File: config.mk
export PLATFORM = ihp-sg13g2
export DESIGN_NAME = pc_flow_ctrl_flat
export DESIGN_NICKNAME = d
export VERILOG_FILES = /design/src/rtl/pc_flow_ctrl_if.sv /design/src/rtl/pc_flow_ctrl.sv /design/src/flat_wrapper.sv
export SDC_FILE = /design/constraint.sdc
export NUM_CORES = 1
export LEC_CHECK = 0
export ABC_CLOCK_PERIOD_IN_PS = 1300
export BUFFER_PORTS_ARGS = -buffer_cell sg13g2_buf_1
export CORE_UTILIZATION = 44
export CTS_CLUSTER_SIZE = 6
export DETAILED_ROUTE_END_ITERATION = 6
export GPL_TIMING_DRIVEN = 1
export PLACE_DENSITY = 0.78
export REMOVE_ABC_BUFFERS = 1
export SLEW_MARGIN = 10
export SYNTH_ARGS = -nofsm -noshare
export SYNTH_HDL_FRONTEND = slang
export SYNTH_SLANG_ARGS = --single-unit
File: constraint.sdc
create_clock -name clk -period 1.3 [get_ports clk]
set_clock_uncertainty 0.2 [all_clocks]
set_input_delay 0 -clock clk [delete_from_list [all_inputs] [get_ports clk]]
set_output_delay 0 -clock clk [all_outputs]
set_load 0.005 [all_outputs]
File: src/rtl/pc_flow_ctrl_if.sv
// Decode-to-PC control-flow bundle: op handshake from decode, redirect controls toward the PC.
interface pc_flow_ctrl_if;
    logic        op_valid;
    logic        op_ready;
    logic [2:0]  op_type;
    logic [15:0] op_target;
    logic [15:0] pc_cur;
    logic        zero_flag;
    logic        jump;
    logic        branch;
    logic        call;
    logic        ret;
    logic [15:0] target_addr;
    logic [15:0] ret_addr;
    logic        flush;

    modport master (
        output op_valid, op_type, op_target, pc_cur, zero_flag,
        input  op_ready, jump, branch, call, ret, target_addr, ret_addr, flush
    );

    modport slave (
        input  op_valid, op_type, op_target, pc_cur, zero_flag,
        output op_ready, jump, branch, call, ret, target_addr, ret_addr, flush
    );
endinterface

File: src/rtl/pc_flow_ctrl.sv
// Control-flow sequencer with return-address stack and post-redirect flush window.
// Define PCCTRL_RAS_WRAP_EN to make the RAS circular (CALL on full overwrites the oldest entry).
module pc_flow_ctrl #(
    parameter int DEPTH        = 8,
    parameter int FLUSH_CYCLES = 2
) (
    input  logic                       clk,
    input  logic                       reset_n,
    pc_flow_ctrl_if.slave              bus,
    input  logic                       err_clr_i,
    output logic [$clog2(DEPTH):0]     ras_count_o,
    output logic                       err_ovf_o,
    output logic                       err_unf_o
);

    localparam int PW = $clog2(DEPTH);
    localparam int CW = PW + 1;
    localparam logic [3:0] FC_INIT = 4'(FLUSH_CYCLES - 1);

    localparam logic [2:0] OP_JMP  = 3'd1;
    localparam logic [2:0] OP_BRZ  = 3'd2;
    localparam logic [2:0] OP_BRNZ = 3'd3;
    localparam logic [2:0] OP_CALL = 3'd4;
    localparam logic [2:0] OP_RET  = 3'd5;

    // state     | meaning
    // IDLE      | ready for an op
    // POP       | reading top of RAS
    // RET_ISSUE | loading ret pulse and popped address
    // FLUSH     | flush held, front end stalled
    typedef enum logic [1:0] {S_IDLE, S_POP, S_RET_ISSUE, S_FLUSH} state_t;

    state_t        state_q, state_d;
    logic [3:0]    cnt_q, cnt_d;
    logic [PW-1:0] ptr_q, ptr_d;
    logic [CW-1:0] count_q, count_d;
    logic          op_ready_q;
    logic          jump_q, jump_d;
    logic          branch_q, branch_d;
    logic          call_q, call_d;
    logic          ret_q, ret_d;
    logic [15:0]   target_q, target_d;
    logic [15:0]   ret_addr_q, ret_addr_d;
    logic [15:0]   pop_data_q;
    logic          err_ovf_q, err_ovf_d;
    logic          err_unf_q, err_unf_d;
    logic [15:0]   ras_mem_q [DEPTH];

    logic          accept;
    logic          full;
    logic          empty;
    logic          push;
    logic          pop;
    logic          set_ovf;
    logic          set_unf;
    logic [15:0]   push_val;

    assign accept   = bus.op_valid && op_ready_q;
    assign full     = (count_q == CW'(DEPTH));
    assign empty    = (count_q == '0);
    assign push_val = bus.pc_cur + 16'd1;

    always_comb begin
        state_d    = state_q;
        cnt_d      = cnt_q;
        jump_d     = 1'b0;
        branch_d   = 1'b0;
        call_d     = 1'b0;
        ret_d      = 1'b0;
        target_d   = target_q;
        ret_addr_d = ret_addr_q;
        push       = 1'b0;
        pop        = 1'b0;
        set_ovf    = 1'b0;
        set_unf    = 1'b0;
        case (state_q)
            S_IDLE: begin
                if (accept) begin
                    case (bus.op_type)
                        OP_JMP: begin
                            jump_d   = 1'b1;
                            target_d = bus.op_target;
                            state_d  = S_FLUSH;
                            cnt_d    = FC_INIT;
                        end
                        OP_BRZ, OP_BRNZ: begin
                            if (bus.zero_flag == (bus.op_type == OP_BRZ)) begin
                                branch_d = 1'b1;
                                target_d = bus.op_target;
                                state_d  = S_FLUSH;
                                cnt_d    = FC_INIT;
                            end
                        end
                        OP_CALL: begin
                            if (full) begin
                                set_ovf = 1'b1;
                            end
`ifdef PCCTRL_RAS_WRAP_EN
                            if (1'b1) begin
`else
                            if (!full) begin
`endif
                                push     = 1'b1;
                                call_d   = 1'b1;
                                jump_d   = 1'b1;
                                target_d = bus.op_target;
                                state_d  = S_FLUSH;
                                cnt_d    = FC_INIT;
                            end
                        end
                        OP_RET: begin
                            if (empty) begin
                                set_unf = 1'b1;
                            end else begin
                                pop     = 1'b1;
                                state_d = S_POP;
                            end
                        end
                        default: ;
                    endcase
                end
            end
            S_POP: begin
                state_d = S_RET_ISSUE;
            end
            S_RET_ISSUE: begin
                ret_d      = 1'b1;
                ret_addr_d = pop_data_q;
                state_d    = S_FLUSH;
                cnt_d      = FC_INIT;
            end
            S_FLUSH: begin
                if (cnt_q == 4'd0) begin
                    state_d = S_IDLE;
                end else begin
                    cnt_d = cnt_q - 4'd1;
                end
            end
            default: state_d = S_IDLE;
        endcase
    end

    // Pointer always addresses the next free slot; when full it aliases the oldest entry.
    always_comb begin
        ptr_d   = ptr_q;
        count_d = count_q;
        if (push) begin
            ptr_d   = ptr_q + PW'(1);
            count_d = full ? count_q : count_q + CW'(1);
        end else if (pop) begin
            ptr_d   = ptr_q - PW'(1);
            count_d = count_q - CW'(1);
        end
    end

    always_comb begin
        err_ovf_d = err_ovf_q;
        err_unf_d = err_unf_q;
        if (err_clr_i) begin
            err_ovf_d = 1'b0;
            err_unf_d = 1'b0;
        end
        if (set_ovf) err_ovf_d = 1'b1;
        if (set_unf) err_unf_d = 1'b1;
    end

    always_ff @(posedge clk or negedge reset_n) begin
        if (!reset_n) begin
            state_q    <= S_IDLE;
            cnt_q      <= '0;
            ptr_q      <= '0;
            count_q    <= '0;
            op_ready_q <= 1'b0;
            jump_q     <= 1'b0;
            branch_q   <= 1'b0;
            call_q     <= 1'b0;
            ret_q      <= 1'b0;
            target_q   <= '0;
            ret_addr_q <= '0;
            pop_data_q <= '0;
            err_ovf_q  <= 1'b0;
            err_unf_q  <= 1'b0;
        end else begin
            state_q    <= state_d;
            cnt_q      <= cnt_d;
            ptr_q      <= ptr_d;
            count_q    <= count_d;
            op_ready_q <= (state_d == S_IDLE);
            jump_q     <= jump_d;
            branch_q   <= branch_d;
            call_q     <= call_d;
            ret_q      <= ret_d;
            target_q   <= target_d;
            ret_addr_q <= ret_addr_d;
            if (state_q == S_POP) begin
                pop_data_q <= ras_mem_q[ptr_q];
            end
            err_ovf_q  <= err_ovf_d;
            err_unf_q  <= err_unf_d;
        end
    end

    always_ff @(posedge clk) begin
        if (push) begin
            ras_mem_q[ptr_q] <= push_val;
        end
    end

    assign bus.op_ready    = op_ready_q;
    assign bus.jump        = jump_q;
    assign bus.branch      = branch_q;
    assign bus.call        = call_q;
    assign bus.ret         = ret_q;
    assign bus.target_addr = target_q;
    assign bus.ret_addr    = ret_addr_q;
    assign bus.flush       = (state_q == S_FLUSH);
    assign ras_count_o     = count_q;
    assign err_ovf_o       = err_ovf_q;
    assign err_unf_o       = err_unf_q;

endmodule

File: src/flat_wrapper.sv
// flat-port wrapper written by rule: the top's interface ports become plain ports
module pc_flow_ctrl_flat 
#(
    parameter int DEPTH        = 8,
    parameter int FLUSH_CYCLES = 2
)
  (clk, reset_n, err_clr_i, ras_count_o, err_ovf_o, err_unf_o, bus_op_valid, bus_op_type, bus_op_target, bus_pc_cur, bus_zero_flag, bus_op_ready, bus_jump, bus_branch, bus_call, bus_ret, bus_target_addr, bus_ret_addr, bus_flush);
  pc_flow_ctrl_if bus_i ();
  input  logic clk;
  input  logic reset_n;
  input  logic err_clr_i;
  output logic [$clog2(DEPTH):0] ras_count_o;
  output logic err_ovf_o;
  output logic err_unf_o;
  input wire logic [$bits(bus_i.op_valid)-1:0] bus_op_valid;
  input wire logic [$bits(bus_i.op_type)-1:0] bus_op_type;
  input wire logic [$bits(bus_i.op_target)-1:0] bus_op_target;
  input wire logic [$bits(bus_i.pc_cur)-1:0] bus_pc_cur;
  input wire logic [$bits(bus_i.zero_flag)-1:0] bus_zero_flag;
  output wire logic [$bits(bus_i.op_ready)-1:0] bus_op_ready;
  output wire logic [$bits(bus_i.jump)-1:0] bus_jump;
  output wire logic [$bits(bus_i.branch)-1:0] bus_branch;
  output wire logic [$bits(bus_i.call)-1:0] bus_call;
  output wire logic [$bits(bus_i.ret)-1:0] bus_ret;
  output wire logic [$bits(bus_i.target_addr)-1:0] bus_target_addr;
  output wire logic [$bits(bus_i.ret_addr)-1:0] bus_ret_addr;
  output wire logic [$bits(bus_i.flush)-1:0] bus_flush;
  assign bus_i.op_valid = bus_op_valid;
  assign bus_i.op_type = bus_op_type;
  assign bus_i.op_target = bus_op_target;
  assign bus_i.pc_cur = bus_pc_cur;
  assign bus_i.zero_flag = bus_zero_flag;
  assign bus_op_ready = bus_i.op_ready;
  assign bus_jump = bus_i.jump;
  assign bus_branch = bus_i.branch;
  assign bus_call = bus_i.call;
  assign bus_ret = bus_i.ret;
  assign bus_target_addr = bus_i.target_addr;
  assign bus_ret_addr = bus_i.ret_addr;
  assign bus_flush = bus_i.flush;
  pc_flow_ctrl #(.DEPTH(DEPTH), .FLUSH_CYCLES(FLUSH_CYCLES)) u_core (.clk(clk), .reset_n(reset_n), .bus(bus_i), .err_clr_i(err_clr_i), .ras_count_o(ras_count_o), .err_ovf_o(err_ovf_o), .err_unf_o(err_unf_o));
endmodule
# [After elaboration in Yosys (flattened, before gate mapping)]
# Memories as Yosys holds them, arrays and structs flattened. A register that Yosys moved wholly into a read port is not among the register bits.
# Cells that the tools add are included.
[word_totals] reg_bits=52 mem_bits_rw=128 input_bits=40 out_inout_bits=44 wordCells=103 mem_count=1
[mem_list] name="u_core.ras_mem_q" words=8 width=16 rd=1 rd_clocked_by_memory_dff=1 wr=1 line_no="pc_flow_ctrl.sv:47" text="logic [15:0] ras_mem_q [DEPTH];"
[classes] addsub=6 eq_ne=18 muxes=50 reduce_logical=15
[ops] operator="one-hot mux 16 bit (3 select lines)" count=1
[ops] operator="2-to-1 mux 16 bit" count=2
[ops] operator="2-to-1 mux 1 bit" count=28
[ops] operator="2-to-1 mux 4 bit" count=7
[ops] operator="one-hot mux 4 bit (3 select lines)" count=2
[ops] operator="adder 16 x 1 -> 16 bit (second input constant)" count=1
[ops] operator="one-hot mux 2 bit (4 select lines)" count=2
[ops] operator="2-to-1 mux 2 bit" count=5
[ops] operator="logical NOT 4 bit" count=2
[ops] operator="subtractor 4 x 1 -> 4 bit (second input constant)" count=2
[ops] operator="== test 3 x 2 -> 1 bit (second input constant)" count=2
[ops] operator="== test 3 bit (second input constant)" count=2
[ops] operator="2-to-1 mux 3 bit" count=2
[ops] operator="inequality test 2 bit (second input constant)" count=3
[ops] operator="AND reduction 6 bit" count=1
[ops] operator="nonzero test 2 bit" count=3
[ops] operator="nonzero test 3 bit" count=2
[ops] operator="AND reduction 5 bit" count=1
[ops] operator="adder 4 x 1 -> 4 bit (second input constant)" count=1
[ops] operator="== test 2 bit (second input constant)" count=2
[ops] operator="== test 4 bit (second input constant)" count=1
[ops] operator="logical NOT 2 bit" count=2
[ops] operator="inequality test 2 x 1 -> 1 bit (second input constant)" count=2
[ops] operator="inequality test 4 x 1 -> 1 bit (second input constant)" count=1
[ops] operator="other kinds (12)" count=12

# [Longest topological paths before layout]
# Gate-level depths: netlist of the first run.
[logic_depth] ltp_word=7 ltp_mapped=10 depth_no_buf=5

# [Least setup slack after synthesis of the first run]
# No wires, ideal clock.
[synth_path] path_kind="flip-flop to flip-flop" from="register u_core.state_q[1]" to="register u_core.target_q[10], in the netlist u_core.bus.target_addr[10]" setup_ns=0.122 t_arrival_ns=1.027 t_required_ns=0.978 slack_ns=-0.049 stages_incl_launch_ff=9 n_path_buf=4 synth_period_minus_slack_ns=1.349 path_cell_list="dfrbpq_1 -> buf_4 -> or2_1 -> buf_2 -> or2_1 -> buf_1 -> a21oi_2 -> buf_4 -> mux2_1"
[synth_via] elab_chain_len=2
[synth_lines] element="from (decl)" line_no="pc_flow_ctrl.sv:33" text="state_t state_q, state_d;"
[synth_lines] element="from (signal assigned)" line_no="pc_flow_ctrl.sv:184" text="state_q <= state_d;"
[synth_lines] element="logical NOT 2 bit" line_no="pc_flow_ctrl.sv:76" text="case (state_q)"
[synth_lines] element="AND reduction 5 bit (no line)"
[synth_lines] element="to (signal assigned)" line_no="pc_flow_ctrl.sv:193" text="target_q <= target_d;"
[synth_lines] element="to (decl)" line_no="pc_flow_ctrl.sv:42" text="logic [15:0] target_q, target_d;"
# Every way passes these cells.
# A chain may end at the register's enable or synchronous reset.

# [Worst setup path after layout of the first run]
[layout_path] from="register u_core.count_q[2], in the netlist u_core.ras_count_o[2]" to="memory u_core.ras_mem_q[3][9]"
[layout_via] elab_chain_len=7
[layout_lines] element="from (decl)" line_no="pc_flow_ctrl.sv:36" text="logic [CW-1:0] count_q, count_d;"
[layout_lines] element="from (signal assigned)" line_no="pc_flow_ctrl.sv:187" text="count_q <= count_d;"
[layout_lines] element="== test 4 bit" line_no="pc_flow_ctrl.sv:59" text="assign full = (count_q == CW'(DEPTH));"
[layout_lines] element="2-to-1 mux 1 bit" line_no="pc_flow_ctrl.sv:101" text="if (!full) begin"
[layout_lines] element="2-to-1 mux 1 bit" line_no="pc_flow_ctrl.sv:79" text="case (bus.op_type)"
[layout_lines] element="2-to-1 mux 1 bit" line_no="pc_flow_ctrl.sv:78" text="if (accept) begin"
[layout_lines] element="2-to-1 mux 1 bit" line_no="pc_flow_ctrl.sv:76"
[layout_lines] element="2-to-1 mux 1 bit" line_no="pc_flow_ctrl.sv:204" text="if (push) begin"
[layout_lines] element="2-to-1 mux 1 bit (not written as such)" line_no="pc_flow_ctrl.sv:205" text="ras_mem_q[ptr_q] <= push_val;"
[layout_lines] element="to (decl)" line_no="pc_flow_ctrl.sv:47"
# Every way passes these cells.

==> metrics.yaml, run 1 <==
max_slew_margin_pct: 78.8
fin_crit_ps: 1430
place_hpwl_um: 23400
hp-start: "bus_pc_cur[2]"
power_frac_seq_pct: 52.0
finalPower_mw: 18.3
tns_ps: -7620
finalInstanceArea_um2: 23100
place.gp.congestion: 0.500
place.port_buffers: 83
rsz0062_at_grt: "yes"
hold_depth: 8
clockPowerShare_pct: 30.0
holdCritPathClass: "input pin to flip-flop"
drc: 0
pre_cts_slack_ps: -165
holdWs_ps: 32.5
p_int_mw: 14.7
cts_buffers: 49
net-switching-power_mw: 3.59
r2r-start: "u_core.ras_count_o[2]"
worstPathRequired_ps: 1320
grt_pass1_wl_um: 52500
ir_drop_v: 0.0133
yosysWarnings: 1
maxSlewViolCount: 0
num_vias: 7604
fin_util_pct: 63.9
clock_path_buffers: 3
die_h_um: 227
n_antenna_cell: 0
wl_um: 35800
start_util_pct: 44.9
detail-route-antenna-nets: 0
ctsHtreeMaxLevel: 5
worstPathMaxFanout: 8
power_density_nw_per_um2: 791
p_leak_nw: 1040
grt-busiest-layer: "Metal2"
drv_fanout: 1
p_sw_share_pct: 19.6
nets: 1332
ff_latch_area_um2: 9610
cp-startpoint: "u_core.ras_count_o[2]"
globalRouteOverflowTotal: 0
fin_crit_sh_pct: 110
ys_seq_area_share_pct: 59.1
fill_cells: 1589
netlist_area_um2: 16200
finalNonFillerCells: 1294
multi_input_area_um2: 6190
yosysUniqueCellTypes: 32
layout-drive-gt1-share_pct: 19.9
grt_usage_pct: 8.73
cts_root_buf: "buf_8"
path_clk_slew_ps: 30
insertion_delay_ps: 380
metal2_usage_pct: 22.1
core-area_um2: 36200
tap_cells: 0
grt_max_degree: 17
crit_path_start_kind: "flip-flop"
cts_tree: "done"
setup_violations: 147
yosys_register_bits: 196
worst_pin_slew_ps: 531
violations: "max-fanout violations, negative setup slack"
place_inst: 1152
dieArea_um2: 51600
status: "complete, but fails checks"
critical_path.endpoint_type: "flip-flop"
metal4_usage_pct: 0.178
cts.sinks: 196
avgSynthCellArea_um2: 19.5
ios: 84
hold_viol_final: 0
use_metal3_pct: 13.5
drv_cap: 0
fin_ws_ps: -125
rows: 50
syn_inst: 833
first_iter_violations: 484
grt_pass1_vias: 7664
synthToLayoutAreaGrowth_pct: 42.3
firstDrtPassIters: 5
max_freq_ghz: 0.702
p_comb_share_pct: 18.0
r2r_cells: 8
die_w_um: 227
detail_route.wl_per_cell_um: 27.7
place_area_um2: 19100
antenna_found_initial: 0
crit_arrival_ps: 1440
crit_type: "flip-flop to flip-flop"
routed_via_density: 5.88
-- worst max-delay path: stages, from the launching register on --
cell and delay [ps]:
dfrbpq_1 190, nor3_2 50, a21oi_2 130, buf_8 120, buf_2 80, nand4_1 140
buf_8 150, buf_16 90, o21ai_1 110
-- power groups by stage --
stage | Sequential, mW | Clock (mW) | Combinational (mW)
2_1_floorplan | 9.71 | 0 | 1.45
3_3_place_gp | 9.54 | 0 | 2.83
3_5_place_dp | 9.56 | 0 | 2.89
4_1_cts | 9.50 | 5.52 | 3.05
5_1_grt | 9.57 | 5.78 | 3.55
6_report | 9.52 | 5.49 | 3.28
-- final timing paths --
check,to,slack [ps]
worst max-delay path,u_core.ras_mem_q[3][9],-130
worst min-delay path,u_core.ras_mem_q[7][11],30
worst max register to register,u_core.ras_mem_q[3][9],-130
worst min register to register,u_core.ras_mem_q[4][2],80
max in group asynchronous,u_core.bus.ret_addr[4],470
min in group asynchronous,u_core.bus.target_addr[7],110
-- what timing repair did --
item,CTS,global route
pin swaps,11,41
setup endpoints to repair,143,167
endpoints found under the hold margin,212,1
hold buffers,62,1
setup buffers,13,19
gates resized for setup,72,108
-- placed cells by master (no fill, tap or decap), types with 3 or more instances in the layout --
cell type | Yosys | final
nand2_1 | 160 | 105
nor2b_1 | 13 | 10
nand2b_1 | 8 | 8
buf_16 | 0 | 33
nand3_1 | 7 | 7
a22oi_1 | 18 | 18
xnor2_1 | 11 | 11
and2_1 | 11 | 8
dfrbpq_1 | 196 | 192
dfrbpq_2 | 0 | 4
a21oi_1 | 18 | 14
nor2b_2 | 0 | 3
buf_8 | 0 | 86
nor3_1 | 8 | 4
or2_1 | 4 | 4
nor3_2 | 1 | 5
mux4_1 | 16 | 16
inv_1 | 16 | 20
a21oi_2 | 2 | 6
nand4_1 | 12 | 12
buf_1 | 17 | 167
buf_2 | 35 | 39
nand2_2 | 0 | 55
dlygate4sd3_1 | 0 | 63
buf_4 | 17 | 11
nor4_2 | 1 | 4
mux2_1 | 48 | 48
nor2_2 | 0 | 8
o21ai_1 | 152 | 152
and2_2 | 0 | 3
a21o_1 | 5 | 5
tiehi | 1 | 128
xor2_1 | 10 | 10
nor2_1 | 26 | 18
a221oi_1 | 11 | 11
-- cell families after synthesis --
logic type,count (synthesis),share of synthesized area [%]
mux,64,9.11
other cells,1,0.0447
flops,196,59.1
simple gates,260,12.9
xor+xnor,21,1.88
buf+inv,85,4.77
compound gates,206,12.2
-- sequential cells by signal, summed over array words and instances, names as in the netlist, 2 cells and up --
signal / flops
u_core.ras_mem_q: 128
u_core.bus.ret_addr: 16
u_core.bus.target_addr: 16
u_core.pop_data_q: 16
u_core.cnt_q: 4
u_core.ras_count_o: 4
u_core.ptr_q: 3
u_core.state_q: 2
-- synth_stat cells, drive strengths merged --
library cell / count / area [um^2]
mux4: 16 / 610
nor4: 5 / 65.3
o21ai: 152 / 1380
a221oi: 11 / 160
nor2b: 13 / 118
dfrbpq: 196 / 9600
tiehi: 1 / 7.26
xnor2: 11 / 160
nand2: 160 / 1160
nand3b: 1 / 12.7
or4: 1 / 14.5
and3: 2 / 25.4
or3: 1 / 12.7
nor3: 9 / 88.9
and2: 11 / 99.8
xor2: 10 / 145
mux2: 48 / 871
a21oi: 20 / 192
nand2b: 8 / 72.6
nor2: 26 / 189
buf: 69 / 688
or2: 4 / 36.3
nand4: 12 / 131
inv: 16 / 87.1
a21o: 5 / 63.5
nand3: 7 / 63.5
a22oi: 18 / 195
-- metal layers --
layer   vias up  wire [um]
Metal1     3865          -
Metal2     3480      19400
Metal3      255      14700
Metal5        -         22
Metal4        4       1700
-- area by class of cell --
type / count / area share [%]
Inverter: 16 / 0.377
Clock inverter: 4 / 0.0942
Sequential cell: 196 / 41.6
Tie cell: 128 / 4.02
Clock buffer: 49 / 6.51
Multi-Input combinational cell: 551 / 26.8
Timing Repair Buffer: 350 / 20.7
No activity file was read; power rests on OpenSTA's default activity.
==> run 2, diff against run 1 <==
- CELL_PAD_IN_SITES_DETAIL_PLACEMENT: default -> 1
- CELL_PAD_IN_SITES_GLOBAL_PLACEMENT: default -> 1
- CORE_ASPECT_RATIO: default -> 1.2
- PLACE_DENSITY: 0.78 -> 0.9
==> run 2 against run 1 <==
Net effect:
- the run still ends with max-fanout violations, negative setup slack unresolved
- critical path depth up 1
- routed wire length up 58%
- hold slack better by 14 ps
- clock power up 5.6%
- core utilization up 2.4 points
- worst setup slack worse by 190 ps
- final cell count up 1.0%
- first-iteration DRC count up 98%
- register-to-register slack worse by 190 ps
- critical endpoint is now u_core.ras_mem_q[7][14]
- largest cell class unchanged
==> metrics.yaml, run 2 (same netlist as run 1, synthesis figures left out) <==
status: "complete, but fails checks"
violations: "max-fanout violations, negative setup slack"
place_inst: 1135
fill_cells: 2064
hold_viol_final: 0
r2r_slack_ps: -310
n_antenna_cell: 0
rsz0062_at_grt: "yes"
r2r_end: "u_core.ras_mem_q[7][14]"
fin_crit_sh_pct: 124
crit_path_start_kind: "flip-flop"
detail_route.wl_per_cell_um: 43.3
drv_cap: 0
max_slew_margin_pct: 83.3
path_clk_slew_ps: 30
finalNonFillerCells: 1307
layout_commonest_cell: "dfrbpq_1"
p_leak_nw: 850
crit_arrival_ps: 1640
ctsHtreeMaxLevel: 5
fin_crit_ps: 1610
worst_pin_slew_ps: 418
setup_violations: 167
holdCritPathClass: "input pin to flip-flop"
nets: 1345
tns_ps: -29620
place.port_buffers: 83
fin_ws_ps: -312
cts_tree: "done"
rows: 55
maxSlewViolCount: 0
ir_drop_v: 0.00909
globalRouteOverflowTotal: 0
tap_cells: 0
antenna_found_initial: 0
largest-register: "u_core.ras_mem_q"
die_h_um: 246
num_vias: 9184
firstDrtPassIters: 5
layout-drive-gt1-share_pct: 24.9
r2r_cells: 9
start_util_pct: 44.7
grt_max_degree: 17
cts_buffers: 49
grt_pass1_wl_um: 73700
most-common-layout-cells: "dfrbpq_1, buf_1, o21ai_1, tiehi, buf_8"
finalPower_mw: 19.4
synthToLayoutAreaGrowth_pct: 48.2
largest_reg_flops: 128
grt_pass1_vias: 8584
drv_fanout: 1
routed_via_density: 7.03
cts_root_buf: "buf_8"
critPathCapture: "u_core.ras_mem_q[7][14]"
crit_type: "flip-flop to flip-flop"
cp-startpoint: "u_core.state_q[0]"
core-area_um2: 36300
clock_path_buffers: 3
critical_path.endpoint_type: "flip-flop"
dieArea_um2: 51700
max_freq_ghz: 0.620
place_hpwl_um: 26800
wl_um: 56500
r2r-start: "u_core.state_q[0]"
drc: 0
grt_usage_pct: 12.9
detail-route-antenna-nets: 0
insertion_delay_ps: 390
worstPathMaxFanout: 8
ios: 84
die_w_um: 210
first_iter_violations: 957
power_density_nw_per_um2: 803
place.gp.congestion: 0.554
worstPathRequired_ps: 1330
cts.sinks: 196
## run 2: cell count changes in the layout (fill, tap and decap cells not counted), sizes merged
cell and change:
buf +19, dlygate4sd3 -6
## run 2: layout make-up
type                       count  area (um^2)  area share (%)
timing repair buffer         363         5590            23.2
tie                          128          929            3.86
inverter                      16         90.7           0.377
multi-input combinational    551         6330            26.3
clock inverter                 4         21.8          0.0904
sequential                   196         9610            39.9
clock buffer                  49         1500            6.24
## run 2: per-stage QoR
step	hold slack, ps	instance area [um^2]	utilization (%)	worst slack [ps]
2_1_floorplan	-140	16500	-	-1250
3_3_place_gp	-36.5	19100	52.6	-256
3_5_place_dp	-34.7	19100	52.6	-282
4_1_cts	8.29	23200	63.8	-126
5_1_grt	52.7	24100	66.3	-402
6_report	46.2	24100	66.3	-312
## run 2: what timing repair did
action	CTS	global route
hold endpoints to repair	180	0
cloned	0	0
resized for setup	164	123
hold buffers	57	0
setup buffers	47	42
setup endpoints to repair	164	196
pin swaps	36	47
## run 2: power by group
group / internal [mW] / total, mW / switching (mW)
Combinational: 1.99 / 3.91 / 1.92
Clock: 3.67 / 5.80 / 2.13
Sequential: 9.25 / 9.64 / 0.389
Total: 14.9 / 19.4 / 4.44
## run 2: worst min-delay path by stage
stage,from,endpoint,cells past startpoint
after global routing,bus_pc_cur[4],u_core.ras_mem_q[1][13],7
after detailed placement,err_clr_i,u_core.err_ovf_o,2
after global placement,err_clr_i,u_core.err_ovf_o,2
final,bus_pc_cur[4],u_core.ras_mem_q[1][13],7
after floorplan,bus_op_type[2],u_core.bus.branch,1
after CTS,bus_op_type[2],u_core.bus.branch,4
## run 2: worst max-delay path, stage by stage, from the launching register on
cell and delay (ps):
dfrbpq_2 190, or2_1 150, nor2_2 150, buf_8 120, nand4_1 120, buf_2 120
buf_8 100, buf_2 80, buf_8 70, o21ai_1 140
## run 2: routing by layer
layer | share of wire, % | wire (um) | global-route usage (%)
Metal2 | 56 | 31500 | 37.7
Metal3 | 34 | 19400 | 15.2
Metal4 | 10 | 5660 | 1.68
Metal5 | 0.019 | 11 | 0
==> run 3, diff against run 2 <==
- MAX_ROUTING_LAYER: default -> Metal4
==> run 3 against run 2 <==
Net effect:
- the run still ends with max-fanout violations, negative setup slack unresolved
- power is 0.42% higher
- combinational power up 1%
- flip-flop and latch count stayed put
- cell area about the same
- sequential power about the same
- die area is the same
- global-route usage increased by 5.0 points
- critical path depth did not move
- largest power group unchanged
==> metrics.yaml, run 3 (same netlist as run 1, synthesis figures left out) <==
firstDrtPassIters: 5
core-area_um2: 36300
max_slew_margin_pct: 83.4
drv_cap: 0
tap_cells: 0
worst_pin_slew_ps: 416
worstPathRequired_ps: 1350
hold-path-endpoint: "u_core.ras_mem_q[0][13]"
r2r-start: "u_core.state_q[1]"
r2r_slack_ps: -330
p_leak_nw: 851
die_w_um: 210
largest_reg_flops: 128
cts_buffers: 49
cp-startpoint: "u_core.state_q[1]"
ios: 84
num_vias: 9140
worstPathMaxFanout: 8
layout_commonest_cell: "dfrbpq_1"
grt_pass1_wl_um: 74100
detail-route-antenna-nets: 0
place.gp.congestion: 0.697
hp-start: "bus_pc_cur[4]"
rows: 55
fin_crit_ps: 1630
holdWs_ps: 16.3
hold_depth: 7
critical_path.endpoint_type: "flip-flop"
grt_pass1_vias: 8575
tns_ps: -31680
drc: 0
ctsHtreeMaxLevel: 5
holdCritPathClass: "input pin to flip-flop"
n_antenna_cell: 0
power_density_nw_per_um2: 806
ir_drop_v: 0.0256
fin_crit_sh_pct: 126
violations: "max-fanout violations, negative setup slack"
globalRouteOverflowTotal: 0
dieArea_um2: 51700
start_util_pct: 44.7
place_hpwl_um: 26800
status: "complete, but fails checks"
maxSlewViolCount: 0
path_clk_slew_ps: 30
first_iter_violations: 836
wl_um: 57100
crit_type: "flip-flop to flip-flop"
rsz0062_at_grt: "yes"
cts.sinks: 196
place_inst: 1135
insertion_delay_ps: 390
cts_tree: "done"
fin_util_pct: 66.3
grt_max_degree: 17
crit_path_start_kind: "flip-flop"
hold_viol_final: 0
clock_path_buffers: 3
layout-drive-gt1-share_pct: 24.8
most-common-layout-cells: "dfrbpq_1, buf_1, o21ai_1, tiehi, buf_8"
antenna_found_initial: 0
synthToLayoutAreaGrowth_pct: 48.3
place.port_buffers: 83
finalInstanceArea_um2: 24100
largest-register: "u_core.ras_mem_q"
setup_violations: 169
detail_route.wl_per_cell_um: 43.9
r2r_end: "u_core.ras_mem_q[4][3]"
crit_arrival_ps: 1680
grt_usage_pct: 17.9
drv_fanout: 1
routed_via_density: 7.03
nets: 1338
place_area_um2: 19100
finalNonFillerCells: 1300
max_freq_ghz: 0.613
r2r_cells: 9
fin_ws_ps: -332
cts_root_buf: "buf_8"
die_h_um: 246
-- run 3: worst max-delay path, stage by stage, from the launching register on --
cell      delay, ps
dfrbpq_1        190
or2_1           150
nor2_2          160
buf_8           130
nand4_1         140
buf_2           140
buf_8           110
buf_16           90
buf_8            70
o21ai_1          90
-- run 3: stage by stage --
stage	setup WS [ps]	total power [mW]
final	-332	19.4
after global routing	-409	19.9
after CTS	-126	18.4
after detailed placement	-282	12.4
after global placement	-256	12.3
after floorplan	-1250	11.2
-- run 3: cell type report --
cell class / count / area [um^2]
clock inverter: 4 / 21.8
timing repair buffer: 356 / 5610
sequential: 196 / 9610
clock buffer: 49 / 1500
inverter: 16 / 90.7
fill: 2054 / 12200
tie: 128 / 929
multi-input combinational: 551 / 6330
-- run 3: worst max-delay path by stage --
stage | to
after global routing | u_core.ras_mem_q[1][5]
final | u_core.ras_mem_q[4][3]
after CTS | u_core.ras_mem_q[3][10]
after detailed placement | u_core.ras_mem_q[1][15]
after global placement | u_core.ras_mem_q[0][15]
after floorplan | u_core.ras_mem_q[2][0]
-- run 3: where the power goes --
| part | internal (mW) | switching, mW | total [mW] |
|---|---|---|---|
| logic | 2.03 | 1.92 | 3.96 |
| clock network | 3.67 | 2.17 | 5.85 |
| registers | 9.25 | 0.379 | 9.63 |
| total | 15.0 | 4.48 | 19.4 |
-- run 3: repair_timing --
action / in CTS / in global routing
hold buffers: 57 / 0
pin swaps: 36 / 48
endpoints found under the hold margin: 180 / 0
setup endpoints to repair: 164 / 197
gates resized for setup: 164 / 126
setup buffers: 47 / 35
cloned: 0 / 0
-- run 3: metal layers --
metal,global-route usage [%],routed length (um)
Metal3,15.1,19700
Metal5,-,0
Metal4,1.64,5930
Metal2,37.8,31400
